[src/rtl/sd_spi_pkg.sv]
// Shared definitions for the SD-card SPI-mode command engine.
// Holds the engine state encoding, frame/response geometry constants and the
// serial CRC7 step used when the engine generates the command CRC itself.
package sd_spi_pkg;

    typedef enum logic [2:0] {
        INIT = 3'd0,
        IDLE = 3'd1,
        SEND = 3'd2,
        HUNT = 3'd3,
        RECV = 3'd4,
        TAIL = 3'd5,
        DONE = 3'd6
    } sd_state_e;

    localparam int         FRAME_BITS = 48;
    localparam int         CRC_BITS   = 40;      // frame bits covered by CRC7
    localparam logic [1:0] START_BITS = 2'b01;
    localparam logic       STOP_BIT   = 1'b1;
    localparam logic [7:0] FILL_BYTE  = 8'hFF;
    localparam int         EXTRA_BITS = 32;
    localparam int         TAIL_CLKS  = 8;
    localparam logic [6:0] CRC7_POLY  = 7'h09;

    // One serial step of CRC7 (x^7 + x^3 + 1), MSB-first data.
    function automatic logic [6:0] crc7_step(input logic [6:0] crc, input logic bit_in);
        logic fb;
        fb = bit_in ^ crc[6];
        return {crc[5:0], 1'b0} ^ (fb ? CRC7_POLY : 7'h00);
    endfunction

endpackage

[src/rtl/sd_clk_div.sv]
// SDclk generator: toggles sdclk every CLK_DIV clk50 cycles while run is high,
// holds it low otherwise. rise_tick/fall_tick are single-cycle strobes that are
// high in the clk50 cycle whose closing edge makes sdclk rise/fall.
// Ports: clk50, reset (sync, active high), run -> sdclk, rise_tick, fall_tick.
module sd_clk_div #(
    parameter int CLK_DIV = 64
) (
    input  logic clk50,
    input  logic reset,
    input  logic run,
    output logic sdclk,
    output logic rise_tick,
    output logic fall_tick
);

    logic [7:0] div_cnt_r;
    logic       sdclk_r;
    logic       wrap_s;

    assign wrap_s    = run && (div_cnt_r == 8'(CLK_DIV - 1));
    assign rise_tick = wrap_s && !sdclk_r;
    assign fall_tick = wrap_s && sdclk_r;
    assign sdclk     = sdclk_r;

    // Divider counter and SDclk toggle flop; stopping the clock parks it low.
    always_ff @(posedge clk50) begin
        if (reset) begin
            div_cnt_r <= 8'd0;
            sdclk_r   <= 1'b0;
        end else if (!run) begin
            div_cnt_r <= 8'd0;
            sdclk_r   <= 1'b0;
        end else if (wrap_s) begin
            div_cnt_r <= 8'd0;
            sdclk_r   <= ~sdclk_r;
        end else begin
            div_cnt_r <= div_cnt_r + 8'd1;
        end
    end

endmodule

[src/rtl/sd_spi_cmd_engine.sv]
// SD-card SPI-mode command engine. After reset it drives the power-up clock
// train (SDcs=1, SDout=1), then accepts command frames over cmd_valid/cmd_ready,
// shifts the 48-bit frame out MSB first, hunts for R1, optionally collects four
// trailing bytes (R3/R7) and reports them with a one-cycle resp_valid pulse.
// Ports: clk50/reset; cmd_valid, cmd_ready, cmd_index, cmd_arg, cmd_crc,
// cmd_extra; resp_valid, resp_r1, resp_data, resp_timeout; init_done;
// SD pins SDclk, SDcs, SDout, SDin.
// Build option: define CRC7_GEN_EN to compute the frame CRC7 internally
// (cmd_crc ignored); otherwise cmd_crc is sent verbatim.
module sd_spi_cmd_engine
    import sd_spi_pkg::*;
#(
    parameter int CLK_DIV      = 64,
    parameter int INIT_CLKS    = 80,
    parameter int RESP_TIMEOUT = 16
) (
    input  logic        clk50,
    input  logic        reset,
    input  logic        cmd_valid,
    output logic        cmd_ready,
    input  logic [5:0]  cmd_index,
    input  logic [31:0] cmd_arg,
    input  logic [6:0]  cmd_crc,
    input  logic        cmd_extra,
    output logic        resp_valid,
    output logic [7:0]  resp_r1,
    output logic [31:0] resp_data,
    output logic        resp_timeout,
    output logic        init_done,
    output logic        SDclk,
    output logic        SDcs,
    output logic        SDout,
    input  logic        SDin
);

    sd_state_e   state_r, state_nx_s;
    logic        run_s, rise_s, fall_s, hs_s;
    logic [15:0] cnt_r;
    logic [7:0]  byte_cnt_r;
    logic [46:0] sh_r;          // frame bits still to send after sdout_r
    logic [6:0]  rx_r;
    logic [7:0]  rx_byte_s;
    logic [31:0] data_r;
    logic [7:0]  r1_r;
    logic        extra_r, to_r;
    logic        sdcs_r, sdout_r, cmd_ready_r, resp_valid_r, resp_timeout_r, init_done_r;
    logic [7:0]  resp_r1_r;
    logic [31:0] resp_data_r;
`ifdef CRC7_GEN_EN
    logic [6:0]  crc_r, crc_nx_s;
    assign crc_nx_s = crc7_step(crc_r, sdout_r);
`endif

    assign hs_s      = cmd_valid && cmd_ready_r;
    assign rx_byte_s = {rx_r, SDin};

    sd_clk_div #(.CLK_DIV(CLK_DIV)) u_clk_div (
        .clk50     (clk50),
        .reset     (reset),
        .run       (run_s),
        .sdclk     (SDclk),
        .rise_tick (rise_s),
        .fall_tick (fall_s)
    );

    // Next-state decode and SDclk run enable.
    always_comb begin
        state_nx_s = state_r;
        run_s      = 1'b0;
        case (state_r)
            INIT: begin
                run_s = 1'b1;
                if (fall_s && cnt_r == 16'(INIT_CLKS - 1)) state_nx_s = IDLE;
                else                                        state_nx_s = INIT;
            end
            IDLE: begin
                if (hs_s) state_nx_s = SEND;
                else      state_nx_s = IDLE;
            end
            SEND: begin
                run_s = 1'b1;
                if (fall_s && cnt_r == 16'(FRAME_BITS - 1)) state_nx_s = HUNT;
                else                                         state_nx_s = SEND;
            end
            HUNT: begin
                run_s = 1'b1;
                if (rise_s && cnt_r == 16'd7) begin
                    if (!rx_byte_s[7]) begin
                        if (extra_r) state_nx_s = RECV;
                        else         state_nx_s = TAIL;
                    end else if (byte_cnt_r == 8'(RESP_TIMEOUT - 1)) begin
                        state_nx_s = TAIL;
                    end else begin
                        state_nx_s = HUNT;
                    end
                end else begin
                    state_nx_s = HUNT;
                end
            end
            RECV: begin
                run_s = 1'b1;
                if (rise_s && cnt_r == 16'(EXTRA_BITS - 1)) state_nx_s = TAIL;
                else                                         state_nx_s = RECV;
            end
            TAIL: begin
                run_s = 1'b1;
                // cnt_r counts tail rising edges; leave after the 8th cycle falls
                if (fall_s && cnt_r == 16'(TAIL_CLKS)) state_nx_s = DONE;
                else                                    state_nx_s = TAIL;
            end
            DONE: begin
                state_nx_s = IDLE;
            end
            default: begin
                state_nx_s = INIT;
            end
        endcase
    end

    // State register, shift/receive datapath and registered pin/handshake outputs.
    always_ff @(posedge clk50) begin
        if (reset) begin
            state_r        <= INIT;
            cnt_r          <= 16'd0;
            byte_cnt_r     <= 8'd0;
            sh_r           <= 47'd0;
            rx_r           <= 7'd0;
            data_r         <= 32'd0;
            r1_r           <= FILL_BYTE;
            extra_r        <= 1'b0;
            to_r           <= 1'b0;
            sdcs_r         <= 1'b1;
            sdout_r        <= 1'b1;
            cmd_ready_r    <= 1'b0;
            resp_valid_r   <= 1'b0;
            resp_r1_r      <= FILL_BYTE;
            resp_data_r    <= 32'd0;
            resp_timeout_r <= 1'b0;
            init_done_r    <= 1'b0;
`ifdef CRC7_GEN_EN
            crc_r          <= 7'd0;
`endif
        end else begin
            state_r      <= state_nx_s;
            cmd_ready_r  <= (state_nx_s == IDLE);
            resp_valid_r <= (state_nx_s == DONE);
            case (state_r)
                INIT: begin
                    if (fall_s) begin
                        if (state_nx_s == IDLE) begin
                            cnt_r       <= 16'd0;
                            init_done_r <= 1'b1;
                        end else begin
                            cnt_r <= cnt_r + 16'd1;
                        end
                    end
                end
                IDLE: begin
                    if (hs_s) begin
                        // First bit goes on the wire now, ahead of the first rising edge.
                        sdout_r        <= START_BITS[1];
`ifdef CRC7_GEN_EN
                        sh_r           <= {START_BITS[0], cmd_index, cmd_arg, 7'h00, STOP_BIT};
                        crc_r          <= 7'd0;
`else
                        sh_r           <= {START_BITS[0], cmd_index, cmd_arg, cmd_crc, STOP_BIT};
`endif
                        sdcs_r         <= 1'b0;
                        cnt_r          <= 16'd0;
                        byte_cnt_r     <= 8'd0;
                        extra_r        <= cmd_extra;
                        to_r           <= 1'b0;
                        resp_timeout_r <= 1'b0;
                    end
                end
                SEND: begin
                    if (fall_s) begin
                        if (state_nx_s == HUNT) begin
                            cnt_r   <= 16'd0;
                            sdout_r <= 1'b1;
`ifdef CRC7_GEN_EN
                        end else if (cnt_r == 16'(CRC_BITS - 1)) begin
                            // Last covered bit done: splice the finished CRC into the frame.
                            cnt_r   <= cnt_r + 16'd1;
                            crc_r   <= crc_nx_s;
                            sdout_r <= crc_nx_s[6];
                            sh_r    <= {crc_nx_s[5:0], STOP_BIT, 40'd0};
`endif
                        end else begin
                            cnt_r   <= cnt_r + 16'd1;
                            sdout_r <= sh_r[46];
                            sh_r    <= {sh_r[45:0], 1'b0};
`ifdef CRC7_GEN_EN
                            if (cnt_r < 16'(CRC_BITS)) crc_r <= crc_nx_s;
`endif
                        end
                    end
                end
                HUNT: begin
                    if (rise_s) begin
                        rx_r <= rx_byte_s[6:0];
                        if (cnt_r == 16'd7) begin
                            cnt_r <= 16'd0;
                            if (!rx_byte_s[7]) begin
                                r1_r <= rx_byte_s;
                            end else if (byte_cnt_r == 8'(RESP_TIMEOUT - 1)) begin
                                r1_r <= FILL_BYTE;
                                to_r <= 1'b1;
                            end else begin
                                byte_cnt_r <= byte_cnt_r + 8'd1;
                            end
                        end else begin
                            cnt_r <= cnt_r + 16'd1;
                        end
                    end
                end
                RECV: begin
                    if (rise_s) begin
                        data_r <= {data_r[30:0], SDin};
                        if (state_nx_s == TAIL) cnt_r <= 16'd0;
                        else                    cnt_r <= cnt_r + 16'd1;
                    end
                end
                TAIL: begin
                    if (rise_s) cnt_r <= cnt_r + 16'd1;
                    // Publish results so they line up with the resp_valid pulse.
                    if (state_nx_s == DONE) begin
                        resp_r1_r      <= r1_r;
                        resp_data_r    <= (extra_r && !to_r) ? data_r : 32'd0;
                        resp_timeout_r <= to_r;
                    end
                end
                default: begin
                end
            endcase
            if (state_r != TAIL && state_nx_s == TAIL) sdcs_r <= 1'b1;
        end
    end

    assign cmd_ready    = cmd_ready_r;
    assign resp_valid   = resp_valid_r;
    assign resp_r1      = resp_r1_r;
    assign resp_data    = resp_data_r;
    assign resp_timeout = resp_timeout_r;
    assign init_done    = init_done_r;
    assign SDcs         = sdcs_r;
    assign SDout        = sdout_r;

endmodule

[config.mk]
export PLATFORM = ihp-sg13g2
export DESIGN_NAME = sd_spi_cmd_engine
export DESIGN_NICKNAME = d
export VERILOG_FILES = /design/src/rtl/sd_spi_pkg.sv /design/src/rtl/sd_clk_div.sv /design/src/rtl/sd_spi_cmd_engine.sv
export SDC_FILE = /design/constraint.sdc
export NUM_CORES = 1
export LEC_CHECK = 0
export BUFFER_PORTS_ARGS = -buffer_cell sg13g2_buf_4
export CORE_MARGIN = 20
export CORE_UTILIZATION = 63
export DETAILED_ROUTE_END_ITERATION = 6
export PLACE_DENSITY = 0.95
export SLEW_MARGIN = 5
export SYNTH_ARGS = -nofsm -noshare
export SYNTH_HDL_FRONTEND = slang
export SYNTH_SLANG_ARGS = --single-unit
export TNS_END_PERCENT = 1
[constraint.sdc]
create_clock -name clk50 -period 5.3 [get_ports clk50]
set_input_delay 0 -clock clk50 [delete_from_list [all_inputs] [get_ports clk50]]
set_output_delay 0 -clock clk50 [all_outputs]
set_load 0.03 [all_outputs]
Word level (Yosys, flattened, before mapping)
Index checks and enable logic that the tools add are counted.
{"block": "classes", "n_mux": 46, "eq_ne": 31, "n_addsub": 3, "reduce_logical": 34, "bitwise_logic": 2}
{"op": "2-to-1 mux 16 bit", "n": 10}
{"op": "2-to-1 mux 47 bit", "n": 3}
{"op": "case mux 16 bit (6 select lines)", "n": 1}
{"op": "case mux 47 bit (2 select lines)", "n": 1}
{"op": "2-to-1 mux 8 bit", "n": 7}
{"op": "2-to-1 mux 32 bit", "n": 1}
{"op": "inequality test 2 bit, second input constant", "n": 12}
{"op": "case mux 3 bit (7 select lines)", "n": 1}
{"op": "adder 16 x 1 -> 16 bit, second input constant", "n": 1}
{"op": "adder 8 x 1 -> 8 bit, second input constant", "n": 2}
{"op": "equality test 16 x 3 -> 1 bit, second input constant", "n": 1}
{"op": "equality test 16 x 4 -> 1 bit, second input constant", "n": 1}
{"op": "equality test 16 x 5 -> 1 bit, second input constant", "n": 1}
{"op": "equality test 16 x 6 -> 1 bit, second input constant", "n": 1}
{"op": "equality test 16 x 7 -> 1 bit, second input constant", "n": 1}
{"op": "case mux 8 bit (2 select lines)", "n": 1}
{"op": "equality test 3 bit, second input constant", "n": 5}
{"op": "2-to-1 mux 1 bit", "n": 13}
{"op": "AND reduction 6 bit", "n": 2}
{"op": "logical AND 1 bit", "n": 11}
{"op": "equality test 3 x 2 -> 1 bit, second input constant", "n": 3}
{"op": "2-to-1 mux 3 bit", "n": 3}
{"op": "AND reduction 3 bit", "n": 3}
{"op": "equality test 8 x 4 -> 1 bit, second input constant", "n": 1}
{"op": "other kinds (17)", "n": 30}
{"block": "totals", "inputBits": 50, "ff_bits": 178, "elab_cells": 135}

Longest topological paths before layout
Gate-level depths: netlist (run 1).
{"block": "logic_depth", "depth_word": 12, "mapped_depth": 12}

Hierarchy
A second synthesis (run 1) with hierarchy kept.
{"block": "unflattened", "cells_unflattened": 917, "area_unflattened_um2": 15739.7}
{"mod": "sd_spi_cmd_engine", "cells_each": 872, "n_inst": 1, "area_each_um2": 14921.4, "seq_area_each_um2": 8279.1}
{"mod": "sd_clk_div", "cells_each": 45, "n_inst": 1, "area_each_um2": 818.3, "seq_area_each_um2": 440.9}

Worst setup path before layout (run 1)
Ideal clock, no wire load.
{"block": "synth_path", "kind": "reg2reg", "from": "register u_clk_div.div_cnt_r[1]", "to": "register resp_data_r[10], in the netlist resp_data[10]", "setup_time_ps": 117, "required_ps": 5183, "stages_incl_launch_ff": 11, "setup_slack_ps": 3526, "arrival_time_ps": 1656, "path_buffers": 3, "cell_sequence": "dfrbpq_1 -> nand4_1 -> buf_2 -> nor4_2 -> nand3_1 -> or4_1 -> buf_4 -> nor4_2 -> buf_8 -> and2_1 -> a21o_1"}
{"block": "synth_between", "elab_chain_len": 8}
{"item": "start, declared", "line_no": "sd_clk_div.sv:16", "text": "logic [7:0] div_cnt_r;"}
{"item": "start signal, assigned", "line_no": "sd_clk_div.sv:37", "text": "div_cnt_r <= div_cnt_r + 8'd1;"}
{"item": "equality test 8 x 6 -> 1 bit *", "line_no": "sd_clk_div.sv:20", "text": "assign wrap_s = run && (div_cnt_r == 8'(CLK_DIV - 1));"}
{"item": "logical AND 1 bit *", "line_no": "sd_clk_div.sv:20"}
{"item": "logical AND 1 bit (on tied branches)", "line_no": "sd_clk_div.sv:22, sd_clk_div.sv:21"}
{"item": "logical AND 1 bit (on tied branches)"}
{"item": "2-to-1 mux 2 bit, or another cell as far along", "line_no": "sd_spi_cmd_engine.sv:108", "text": "if (fall_s && cnt_r == 16'(TAIL_CLKS)) state_nx_s = DONE;"}
{"item": "case mux 3 bit (7 select lines) *", "line_no": "sd_spi_cmd_engine.sv:70", "text": "case (state_r)"}
{"item": "equality test 3 bit *", "line_no": "sd_spi_cmd_engine.sv:227", "text": "if (state_nx_s == DONE) begin"}
{"item": "AND reduction 2 bit (no source line) *"}
{"item": "end signal, assigned", "line_no": "sd_spi_cmd_engine.sv:229", "text": "resp_data_r <= (extra_r && !to_r) ? data_r : 32'd0;"}
{"item": "end, declared", "line_no": "sd_spi_cmd_engine.sv:48", "text": "logic [31:0] resp_data_r;"}
Every way passes the cells marked *; elsewhere a longest branch is shown, timed or not.
A chain may end at the register's enable or synchronous reset.

Final worst setup path (run 1)
{"block": "layout_path", "from": "register u_clk_div.div_cnt_r[0]", "to": "register sh_r[25]"}
{"block": "layout_between", "elab_chain_len": 9}
{"item": "equality test 8 x 6 -> 1 bit *", "line_no": "sd_clk_div.sv:20"}
{"item": "logical AND 1 bit *", "line_no": "sd_clk_div.sv:20"}
{"item": "logical AND 1 bit (on tied branches)", "line_no": "sd_clk_div.sv:22, sd_clk_div.sv:21"}
{"item": "logical AND 1 bit (on tied branches)"}
{"item": "2-to-1 mux 2 bit, or another cell as far along", "line_no": "sd_spi_cmd_engine.sv:108"}
{"item": "case mux 3 bit (7 select lines)", "line_no": "sd_spi_cmd_engine.sv:70"}
{"item": "equality test 3 x 2 -> 1 bit", "line_no": "sd_spi_cmd_engine.sv:178", "text": "if (state_nx_s == HUNT) begin"}
{"item": "inequality test 2 bit (no source line)"}
{"item": "AND reduction 4 bit (no source line) *"}
{"item": "end signal, assigned", "line_no": "sd_spi_cmd_engine.sv:166", "text": "sh_r <= {START_BITS[0], cmd_index, cmd_arg, cmd_crc, STOP_BIT};"}
{"item": "end signal, assigned", "line_no": "sd_spi_cmd_engine.sv:192", "text": "sh_r <= {sh_r[45:0], 1'b0};"}
{"item": "end, declared", "line_no": "sd_spi_cmd_engine.sv:40", "text": "logic [46:0] sh_r;"}
Marked as above.

==> flow_summary_export.csv, run 1 <==
group,metric,value,unit
status,run_status,"finished with violations",
status,violations,"max-fanout violations",
route,wire_per_inst,32.09,microns
finish,fin_area,0.02070,sq mm
clock_tree,cts_tree,"built",
clock_tree,cts_buffer_depth,3,
timing,drv_fanout,1,
floorplan,io-pin-count,97,
placed_design,dpl.hpwl,21570,microns
finish,antenna_cells,0,
floorplan,die_w,197.6,microns
clock_tree,htree_num_levels,5,
timing,fin_crit,2.811,ns
timing,maxSlewHeadroom,71.52,%
global_route,grt_pass1_wl,61540,microns
clock_tree,insertion_delay,0.39,ns
floorplan,die_area,0.03904,sq mm
global_route,grt_usage,13.96,%
global_route,overflow,0,
route,drt_iter0_drc,949,
floorplan,core_area,0.02373,sq mm
timing,fin_ws,2.489,ns
route,drt-total-wl,41080,microns
timing,clock_skew,0.01734,ns
global_route,grt_pass1_vias,7978,
route,vias_per_cell,6.602,
worst_setup_path,endpoint,"sh_r[25]",
worst_setup_path,worstPathRequired,5.57,ns
pwr,leakage,390.3,nW
route,drc_errors,0,
timing,grt_setup_unrepaired,"false",
floorplan,die_h,197.6,microns
global_route,grt_max_degree,17,
synth,yosysUniqueCellTypes,32,
floorplan,initial_utilization,65.93,%
floorplan,nWellTaps,0,
route,ant_nets,0,
placed_design,gp_congestion,0.5210,
worst_setup_path,r2r_cells,10,
worst_setup_path,endpoint_kind,"flip-flop",
pwr,power.density,158.9,mW/mm^2
synth,synthCells,891,
synth,synth_seq_cells,178,
finish,areaGrowthSynthToFinish,32.29,%
min_path,min_path_type,"input pin to flip-flop",
clock_tree,path_clk_slew,0.04,ns
worst_setup_path,startpoint,"u_clk_div.div_cnt_r[0]",
synth,syn-cell-area,0.01565,sq mm
timing,tightest_slew,0.7140,ns
finish,layout_common_cells,"dfrbpq_1 (178), tiehi (178), nor2_1 (129)",
placed_design,numPortBuffers,96,
clock_tree,clock-sinks,178,
worst_setup_path,reg2reg_slack,2.49,ns
timing,finalSetupViolations,0,
timing,timing.final.max_slew_violations,0,
global_route,antenna_found_initial,0,
timing,holdWs,0.03203,ns
worst_setup_path,cp-start-kind,"flip-flop",
timing,timing.fmax,355.8,MHz
clock_tree,ctsResizeCount,0,
worst_setup_path,worst-path-max-fanout,8,
route,dr_total_vias,8451,
route,drt_first_pass_iters,5,
floorplan,rows,40,
timing,setup_tns,0,ns
synth,syn_avg_cell_area,17.56,sq um
job,maxCapViolations,0,
pwr,ir_drop,1779,uV
worst_setup_path,criticalPathCategory,"flip-flop to flip-flop",
placed_design,post_dp_cell_area,0.01825,sq mm
timing,final-hold-violation-count,0,
synth,yosysWarnings,1,
synth,synthFlopType,"dfrbpq_1",
timing,finalCritPeriodShare,53.03,%
worst_setup_path,reg2reg_from,"u_clk_div.div_cnt_r[0]",
clock_tree,cts_inserted_buffers,49,
clock_tree,cts-root-buf,"buf_8",
finish,nFillCells,622,
synth,yosysSeqAreaShare,55.74,%
worst_setup_path,regToRegEndpoint,"sh_r[25]",
worst_setup_path,critPathArrivalTime,3.08,ns
finish,drive_gt1_share,11.72,%
placed_design,place_ws,2.853,ns
finish,nNetsFinal,1318,
==> Yosys cell counts, drive strengths merged, types with 5 or more instances <==
master,number,area [sq um]
mux2,56,1016
nor4,12,163.3
o21ai,23,208.7
nor2b,5,45.36
buf,69,573.4
nand2,100,725.8
dfrbpq,178,8720
nor3,56,522.5
inv,15,81.65
nand4,14,152.4
nand3b,13,165.1
nand3,16,145.2
a21o,32,406.4
a21oi,62,562.5
nor2,129,936.2
xnor2,9,130.6
a221oi,5,72.58
or3,5,63.50
and2,41,372.0
nand2b,14,127.0
or2,11,99.79
xor2,15,217.7
==> what timing repair did <==
item,4_1_cts,5_1_grt
hold buffers,53,0
setup buffers,0,0
hold endpoints to repair,54,0
==> worst min-delay path by stage <==
stage	startpoint	end	cells past startpoint
floorplan	cmd_extra	extra_r	2
global placement	cmd_extra	extra_r	3
detailed placement	cmd_extra	extra_r	3
CTS	cmd_arg[19]	sh_r[27]	4
global route	cmd_arg[19]	sh_r[27]	4
finish	cmd_arg[19]	sh_r[27]	4
==> stage by stage <==
step	util [%]	cells	power, mW
after CTS	87.21	1280	3.243
after global routing	87.21	1280	3.349
after detailed placement	76.90	1164	1.881
final	87.21	1280	3.288
after global placement	76.90	1164	1.880
after floorplan	-	1068	1.853
==> kinds of logic after synthesis <==
family / after synthesis / synth area share [%]
AND/OR/NAND/NOR: 423 / 23.11
flip-flops: 178 / 55.74
AO/OA/AOI/OAI: 125 / 8.198
buffers and inverters: 84 / 4.187
multiplexers: 56 / 6.494
XOR/XNOR: 24 / 2.227
other: 1 / 0.04639
==> power by group <==
part	switching, mW	internal, mW	total [mW]
combinational	0.0491	0.0487	0.0979
clock	0.483	0.905	1.39
sequential	0.00130	1.80	1.80
total	0.534	2.75	3.29
==> critical path, cell delays in order, from the launching register on <==
cell and delay (ns):
dfrbpq_1 0.22, nand4_1 0.30, or4_1 0.31, nor4_2 0.32
nand2b_1 0.30, nand2_1 0.23, buf_1 0.23, buf_1 0.19
nor2_1 0.08, nor3_1 0.12, dlygate4sd3_1 0.40
==> flip-flops by register name (all words and copies together), names as in the netlist <==
signal               count
SDcs                     1
SDout                    1
byte_cnt_r               8
cmd_ready                1
cnt_r                   16
data_r                  32
extra_r                  1
init_done                1
r1_r                     8
resp_data               32
resp_r1                  8
resp_timeout             1
resp_valid               1
rx_r                     7
sh_r                    47
state_r                  3
to_r                     1
u_clk_div.div_cnt_r      8
u_clk_div.sdclk          1
==> area by class of cell <==
cell class | instances | area [sq um] | share of cell area (%)
clock buffers | 49 | 1504 | 7.267
clock inverters | 14 | 76.20 | 0.3682
inverters | 15 | 81.65 | 0.3945
multi-input cells | 628 | 6263 | 30.26
flip-flops and latches | 178 | 8720 | 42.13
tie cells | 178 | 1292 | 6.242
repair buffers | 218 | 2760 | 13.33
==> metal layers <==
| layer | global-route usage [%] | wire (microns) | up-vias |
|---|---|---|---|
| Metal2 | 40.33 | 21930 | 4009 |
| Metal4 | 2.640 | 5001 | 15 |
| Metal1 | - | - | 3747 |
| Metal5 | 0 | 51 | - |
| Metal3 | 16.08 | 14100 | 680 |
Note: power is estimated with default switching activity, not from simulation.
==> run 2: changes to the inputs <==
--- a/config.mk
+++ b/config.mk
@@ -7,9 +7,9 @@
 export LEC_CHECK = 0
 export BUFFER_PORTS_ARGS = -buffer_cell sg13g2_buf_4
 export CORE_MARGIN = 20
-export CORE_UTILIZATION = 63
+export CORE_UTILIZATION = 58
 export DETAILED_ROUTE_END_ITERATION = 6
-export PLACE_DENSITY = 0.95
+export PLACE_DENSITY = 0.91
 export SLEW_MARGIN = 5
 export SYNTH_ARGS = -nofsm -noshare
 export SYNTH_HDL_FRONTEND = slang
==> constraint.sdc (replaced) <==
create_clock -name clk50 -period 2.9 [get_ports clk50]
set_input_delay 0 -clock clk50 [delete_from_list [all_inputs] [get_ports clk50]]
set_output_delay 0 -clock clk50 [all_outputs]
set_load 0.03 [all_outputs]
==> run 2 against run 1 <==
Hold slack gained 0.14 ns. Fmax rose by 9.4%. Combinational power grew 72%. Power up 80%. Flip-flop and latch count is the same. Global-route usage decreased by 3.6 points. Register-to-register slack got worse by 2.2 ns. Highest routed layer is now Metal4. Design area about the same. Worst setup slack lost 2.2 ns. The flow still finishes with violations (max-fanout violations). Wire length fell by 21%. Critical endpoint is now resp_data[14].
==> flow_summary_export.csv, run 2 (synthesis gave the netlist of run 1 again) <==
group,metric,value,unit
timing,clock_skew,0.01310,ns
pwr,leakage,505.5,nW
finish,nFillCells,922,
global_route,grt_max_degree,17,
worst_setup_path,r2r_cells,9,
status,run_status,"finished with violations",
floorplan,rows,42,
timing,fin_crit,2.569,ns
route,vias_per_cell,5.827,
timing,setup_tns,0,ns
timing,finalSetupViolations,0,
floorplan,nWellTaps,0,
worst_setup_path,reg2reg_from,"u_clk_div.div_cnt_r[2]",
worst_setup_path,startpoint,"u_clk_div.div_cnt_r[2]",
pwr,ir_drop,3663,uV
clock_tree,cts_inserted_buffers,49,
clock_tree,cts-root-buf,"buf_8",
floorplan,core_area,0.02599,sq mm
clock_tree,ctsResizeCount,0,
clock_tree,clock-sinks,178,
timing,final-hold-violation-count,0,
global_route,overflow,0,
floorplan,io-pin-count,97,
placed_design,placed_cells,1168,
global_route,grt_pass1_wl,50800,microns
timing,finalCritPeriodShare,88.57,%
worst_setup_path,cp-start-kind,"flip-flop",
route,drc_errors,0,
route,drt_iter0_drc,563,
finish,drive_gt1_share,11.79,%
pwr,internal_power,5.031,mW
clock_tree,htree_num_levels,5,
finish,layout_common_cells,"dfrbpq_1 (178), tiehi (178), nor2_1 (129)",
global_route,grt_pass1_vias,7466,
timing,timing.final.max_slew_violations,0,
clock_tree,cts_tree,"built",
finish,nNetsFinal,1319,
timing,grt_setup_unrepaired,"false",
finish,top_register,"sh_r",
min_path,hold_depth,3,
clock_tree,path_clk_slew,0.03,ns
worst_setup_path,worst-path-max-fanout,8,
clock_tree,cts_buffer_depth,3,
pwr,seq_power_share,55.7,%
finish,antenna_cells,0,
timing,drv_fanout,1,
worst_setup_path,criticalPathCategory,"flip-flop to flip-flop",
pwr,power_frac_comb,2.8,%
pwr,netSwitchingFraction,14.88,%
placed_design,dpl.hpwl,21250,microns
pwr,power.density,285.9,mW/mm^2
pwr,finalPower,5.912,mW
pwr,p_clk_share,41.4,%
clock_tree,insertion_delay,0.38,ns
worst_setup_path,critPathArrivalTime,2.82,ns
timing,timing.fmax,389.3,MHz
worst_setup_path,worstPathRequired,3.15,ns
floorplan,initial_utilization,60.21,%
placed_design,numPortBuffers,96,
route,wire_per_inst,25.34,microns
route,drt-total-wl,32460,microns
floorplan,die_area,0.04171,sq mm
route,ant_nets,0,
status,violations,"max-fanout violations",
min_path,min_path_type,"input pin to flip-flop",
timing,tightest_slew,0.4385,ns
floorplan,die_w,204.2,microns
floorplan,die_h,204.2,microns
route,dr_total_vias,7465,
global_route,grt_usage,10.40,%
finish,largest_register_ffs,47,
finish,areaGrowthSynthToFinish,32.17,%
placed_design,gp_congestion,0.5010,
route,drt_first_pass_iters,4,
job,maxCapViolations,0,
global_route,antenna_found_initial,0,
worst_setup_path,endpoint_kind,"flip-flop",
timing,maxSlewHeadroom,82.51,%
min_path,hp-start,"reset",
finish,fin_cells,1281,
pwr,p_sw,0.8797,mW
==> run 2: cell types whose count changed in the layout (fill, tap and decap cells not counted), sizes merged <==
cell         previous run  this run
dlygate4sd3            53        50
buf                   214       218
==> run 2: path summary, 6_finish.rpt <==
check / to / slack [ns]
hold reg to reg: rx_r[5] / 0.30
setup / recovery: resp_data[14] / 0.33
hold / removal: rx_r[4] / 0.17
setup reg to reg: resp_data[14] / 0.33
==> run 2: critical path, stage by stage (launching register included) <==
cell	delay, ns
dfrbpq_1	0.21
nand4_1	0.31
nor4_2	0.41
nand3_1	0.22
or4_1	0.34
nor4_2	0.36
buf_2	0.22
buf_1	0.18
and2_1	0.14
a21o_1	0.08
==> run 2: stage by stage <==
step / hold WS, ns / setup WS (ns) / cell area [sq um] / utilization (%)
2_1_floorplan: 0.1058 / 1.126 / 16930 / -
3_3_place_gp: 0.1777 / 0.5910 / 18280 / 70.35
3_5_place_dp: 0.1828 / 0.4659 / 18280 / 70.35
4_1_cts: 0.1574 / 0.4130 / 20680 / 79.58
5_1_grt: 0.1420 / 0.1768 / 20680 / 79.58
6_report: 0.1740 / 0.3314 / 20680 / 79.58
==> run 2: what timing repair did <==
| item | CTS | global route |
|---|---|---|
| setup buffers | 0 | 0 |
| endpoints found under the hold margin | 59 | 0 |
| hold buffers | 50 | 0 |
==> run 2: cell type report <==
cell class / instances / area (sq um) / share of cell area (%)
Inverter: 15 / 81.65 / 0.3948
Tie cell: 178 / 1292 / 6.247
Timing Repair Buffer: 219 / 2742 / 13.26
Multi-Input combinational cell: 628 / 6263 / 30.29
Sequential cell: 178 / 8720 / 42.17
Clock inverter: 14 / 76.20 / 0.3685
Clock buffer: 49 / 1504 / 7.274
==> run 2: power by group through the flow <==
stage | combinational (mW) | sequential, mW | clock (mW)
final | 0.168 | 3.29 | 2.45
after global routing | 0.182 | 3.29 | 2.57
after CTS | 0.157 | 3.29 | 2.45
after detailed placement | 0.114 | 3.32 | 0
after global placement | 0.113 | 3.32 | 0
after floorplan | 0.0640 | 3.32 | 0
==> run 2: layer usage <==
layer	wire, microns	up-vias	track usage [%]
Metal1	-	3739	-
Metal2	18210	3399	28.94
Metal3	11670	327	13.35
Metal4	2577	0	1.289
Metal5	0	-	0
==> run 3: changes to the inputs <==
--- a/config.mk
+++ b/config.mk
@@ -10,6 +10,7 @@
 export CORE_UTILIZATION = 58
 export DETAILED_ROUTE_END_ITERATION = 6
 export PLACE_DENSITY = 0.91
+export RECOVER_POWER = 100
 export SLEW_MARGIN = 5
 export SYNTH_ARGS = -nofsm -noshare
 export SYNTH_HDL_FRONTEND = slang
==> run 3 against run 2 <==
The run still ends with max-fanout violations unresolved. First-iteration DRC count grew 3.4%. Highest routed layer unchanged. Final cell count unchanged. Critical path type unchanged. Wire length about the same. Sequential power about the same. Non-clock buffer count is the same.
==> flow_summary_export.csv, run 3 (synthesis gave the netlist of run 1 again) <==
group,metric,value,unit
floorplan,rows,42,
floorplan,initial_utilization,60.21,%
route,wire_per_inst,25.33,microns
worst_setup_path,regToRegEndpoint,"resp_data[14]",
worst_setup_path,cp-start-kind,"flip-flop",
route,drt_iter0_drc,582,
global_route,grt_pass1_vias,7466,
floorplan,core_area,0.02599,sq mm
route,vias_per_cell,5.815,
clock_tree,path_clk_slew,0.03,ns
global_route,antenna_found_initial,0,
route,drt-total-wl,32450,microns
global_route,overflow,0,
timing,timing.final.max_slew_violations,0,
timing,fin_crit,2.574,ns
timing,tightest_slew,0.4906,ns
global_route,grt_pass1_wl,50800,microns
finish,nFillCells,965,
pwr,leakage,514.7,nW
placed_design,dpl.hpwl,21250,microns
clock_tree,ctsResizeCount,0,
timing,drv_fanout,1,
timing,clock_skew,0.01284,ns
floorplan,die_h,204.2,microns
clock_tree,insertion_delay,0.38,ns
finish,layout_common_cells,"dfrbpq_1 (178), tiehi (178), nor2_1 (129)",
min_path,hp-start,"reset",
finish,fin_util,78.16,%
worst_setup_path,endpoint_kind,"flip-flop",
placed_design,gp_congestion,0.5010,
worst_setup_path,reg2reg_from,"u_clk_div.div_cnt_r[2]",
min_path,hold_depth,3,
clock_tree,cts_tree,"built",
pwr,ir_drop,3659,uV
finish,top_register,"sh_r",
timing,finalSetupViolations,0,
worst_setup_path,reg2reg_slack,0.33,ns
status,violations,"max-fanout violations",
finish,nNetsFinal,1319,
floorplan,nWellTaps,0,
finish,antenna_cells,0,
pwr,power.density,291.0,mW/mm^2
pwr,finalPower,5.911,mW
timing,finalCritPeriodShare,88.75,%
placed_design,numPortBuffers,96,
finish,largest_register_ffs,47,
floorplan,io-pin-count,97,
route,dr_total_vias,7449,
worst_setup_path,slowest_delay,0.41,ns
timing,grt_setup_unrepaired,"false",
worst_setup_path,worstPathRequired,3.15,ns
worst_setup_path,cp_top_family,"simple AND/OR/NAND/NOR gates",
worst_setup_path,startpoint,"u_clk_div.div_cnt_r[2]",
route,drt_first_pass_iters,5,
timing,maxSlewHeadroom,80.44,%
timing,final-hold-violation-count,0,
clock_tree,htree_num_levels,5,
worst_setup_path,worst-path-max-fanout,8,
finish,areaGrowthSynthToFinish,29.82,%
worst_setup_path,crit_slowest_cell,"nor4_2",
route,drc_errors,0,
global_route,grt_max_degree,17,
min_path,min_path_type,"input pin to flip-flop",
floorplan,die_w,204.2,microns
finish,drive_gt1_share,7.806,%
route,ant_nets,0,
floorplan,die_area,0.04171,sq mm
status,run_status,"finished with violations",
timing,timing.fmax,388.6,MHz
worst_setup_path,critPathArrivalTime,2.82,ns
job,maxCapViolations,0,
global_route,grt_usage,10.40,%
clock_tree,cts-root-buf,"buf_8",
min_path,whs_endpoint,"rx_r[4]",
clock_tree,cts_buffer_depth,3,
worst_setup_path,r2r_cells,9,
worst_setup_path,cp_cell_sequence,"nand4_1, nor4_2, nand3_1, or4_1, nor4_2, buf_1, buf_1, and2_1, a21o_1",
clock_tree,clock-sinks,178,
timing,setup_tns,0,ns
worst_setup_path,criticalPathCategory,"flip-flop to flip-flop",
worst_setup_path,path_buf_inv,2,
clock_tree,cts_inserted_buffers,49,
[run 3: worst reg2reg max path, delay by kind of cell, from the launching register on]
kind                   cells  stage delay, ns
AOI/OAI and AO/OA          1            0.08
buffers and inverters      2            0.42
DFF                        1            0.21
and+or+nand+nor            6            1.76
[run 3: area by class of cell]
type | count | area [sq um] | share of cell area, %
repair buffers | 219 | 2399 | 11.81
multi-input cells | 628 | 6238 | 30.71
inverters | 15 | 81.65 | 0.4020
flip-flops and latches | 178 | 8720 | 42.93
tie cells | 178 | 1292 | 6.361
clock inverters | 14 | 76.20 | 0.3752
clock buffers | 49 | 1504 | 7.406
[run 3: layer usage]
| metal | part of all wire (%) | up-vias | global-route usage (%) | wire, microns |
|---|---|---|---|---|
| Metal5 | 0 | - | 0 | 0 |
| Metal3 | 36 | 318 | 13.35 | 11620 |
| Metal4 | 7.8 | 0 | 1.289 | 2546 |
| Metal1 | - | 3739 | - | - |
| Metal2 | 56 | 3392 | 28.94 | 18290 |
[run 3: worst max path at each step]
stage	endpoint	slack [ns]	cells after the start
finish	resp_data[14]	0.33	9
global route	resp_data[14]	0.14	9
CTS	resp_data[14]	0.41	9
floorplan	resp_data[10]	1.13	10
detailed placement	resp_data[16]	0.47	9
global placement	resp_data[20]	0.59	9
[run 3: power breakdown]
| group | switching (mW) | internal [mW] |
|---|---|---|
| Sequential | 0.00228 | 3.29 |
| Clock | 0.798 | 1.65 |
| Combinational | 0.0788 | 0.0892 |
[run 3: repair_timing]
action	in CTS	in global routing
hold buffers	50	0
endpoints found under the setup margin	0	0
setup buffers	0	0
hold endpoints to repair	59	0
[run 3: stage by stage]
stage | worst slack [ns] | cells | hold slack, ns | cell area [sq um]
6_report | 0.3263 | 1281 | 0.1750 | 20310
5_1_grt | 0.1368 | 1281 | 0.1420 | 20310
4_1_cts | 0.4130 | 1281 | 0.1574 | 20680
3_5_place_dp | 0.4659 | 1168 | 0.1828 | 18280
3_3_place_gp | 0.5910 | 1168 | 0.1777 | 18280
2_1_floorplan | 1.126 | 1068 | 0.1058 | 16930
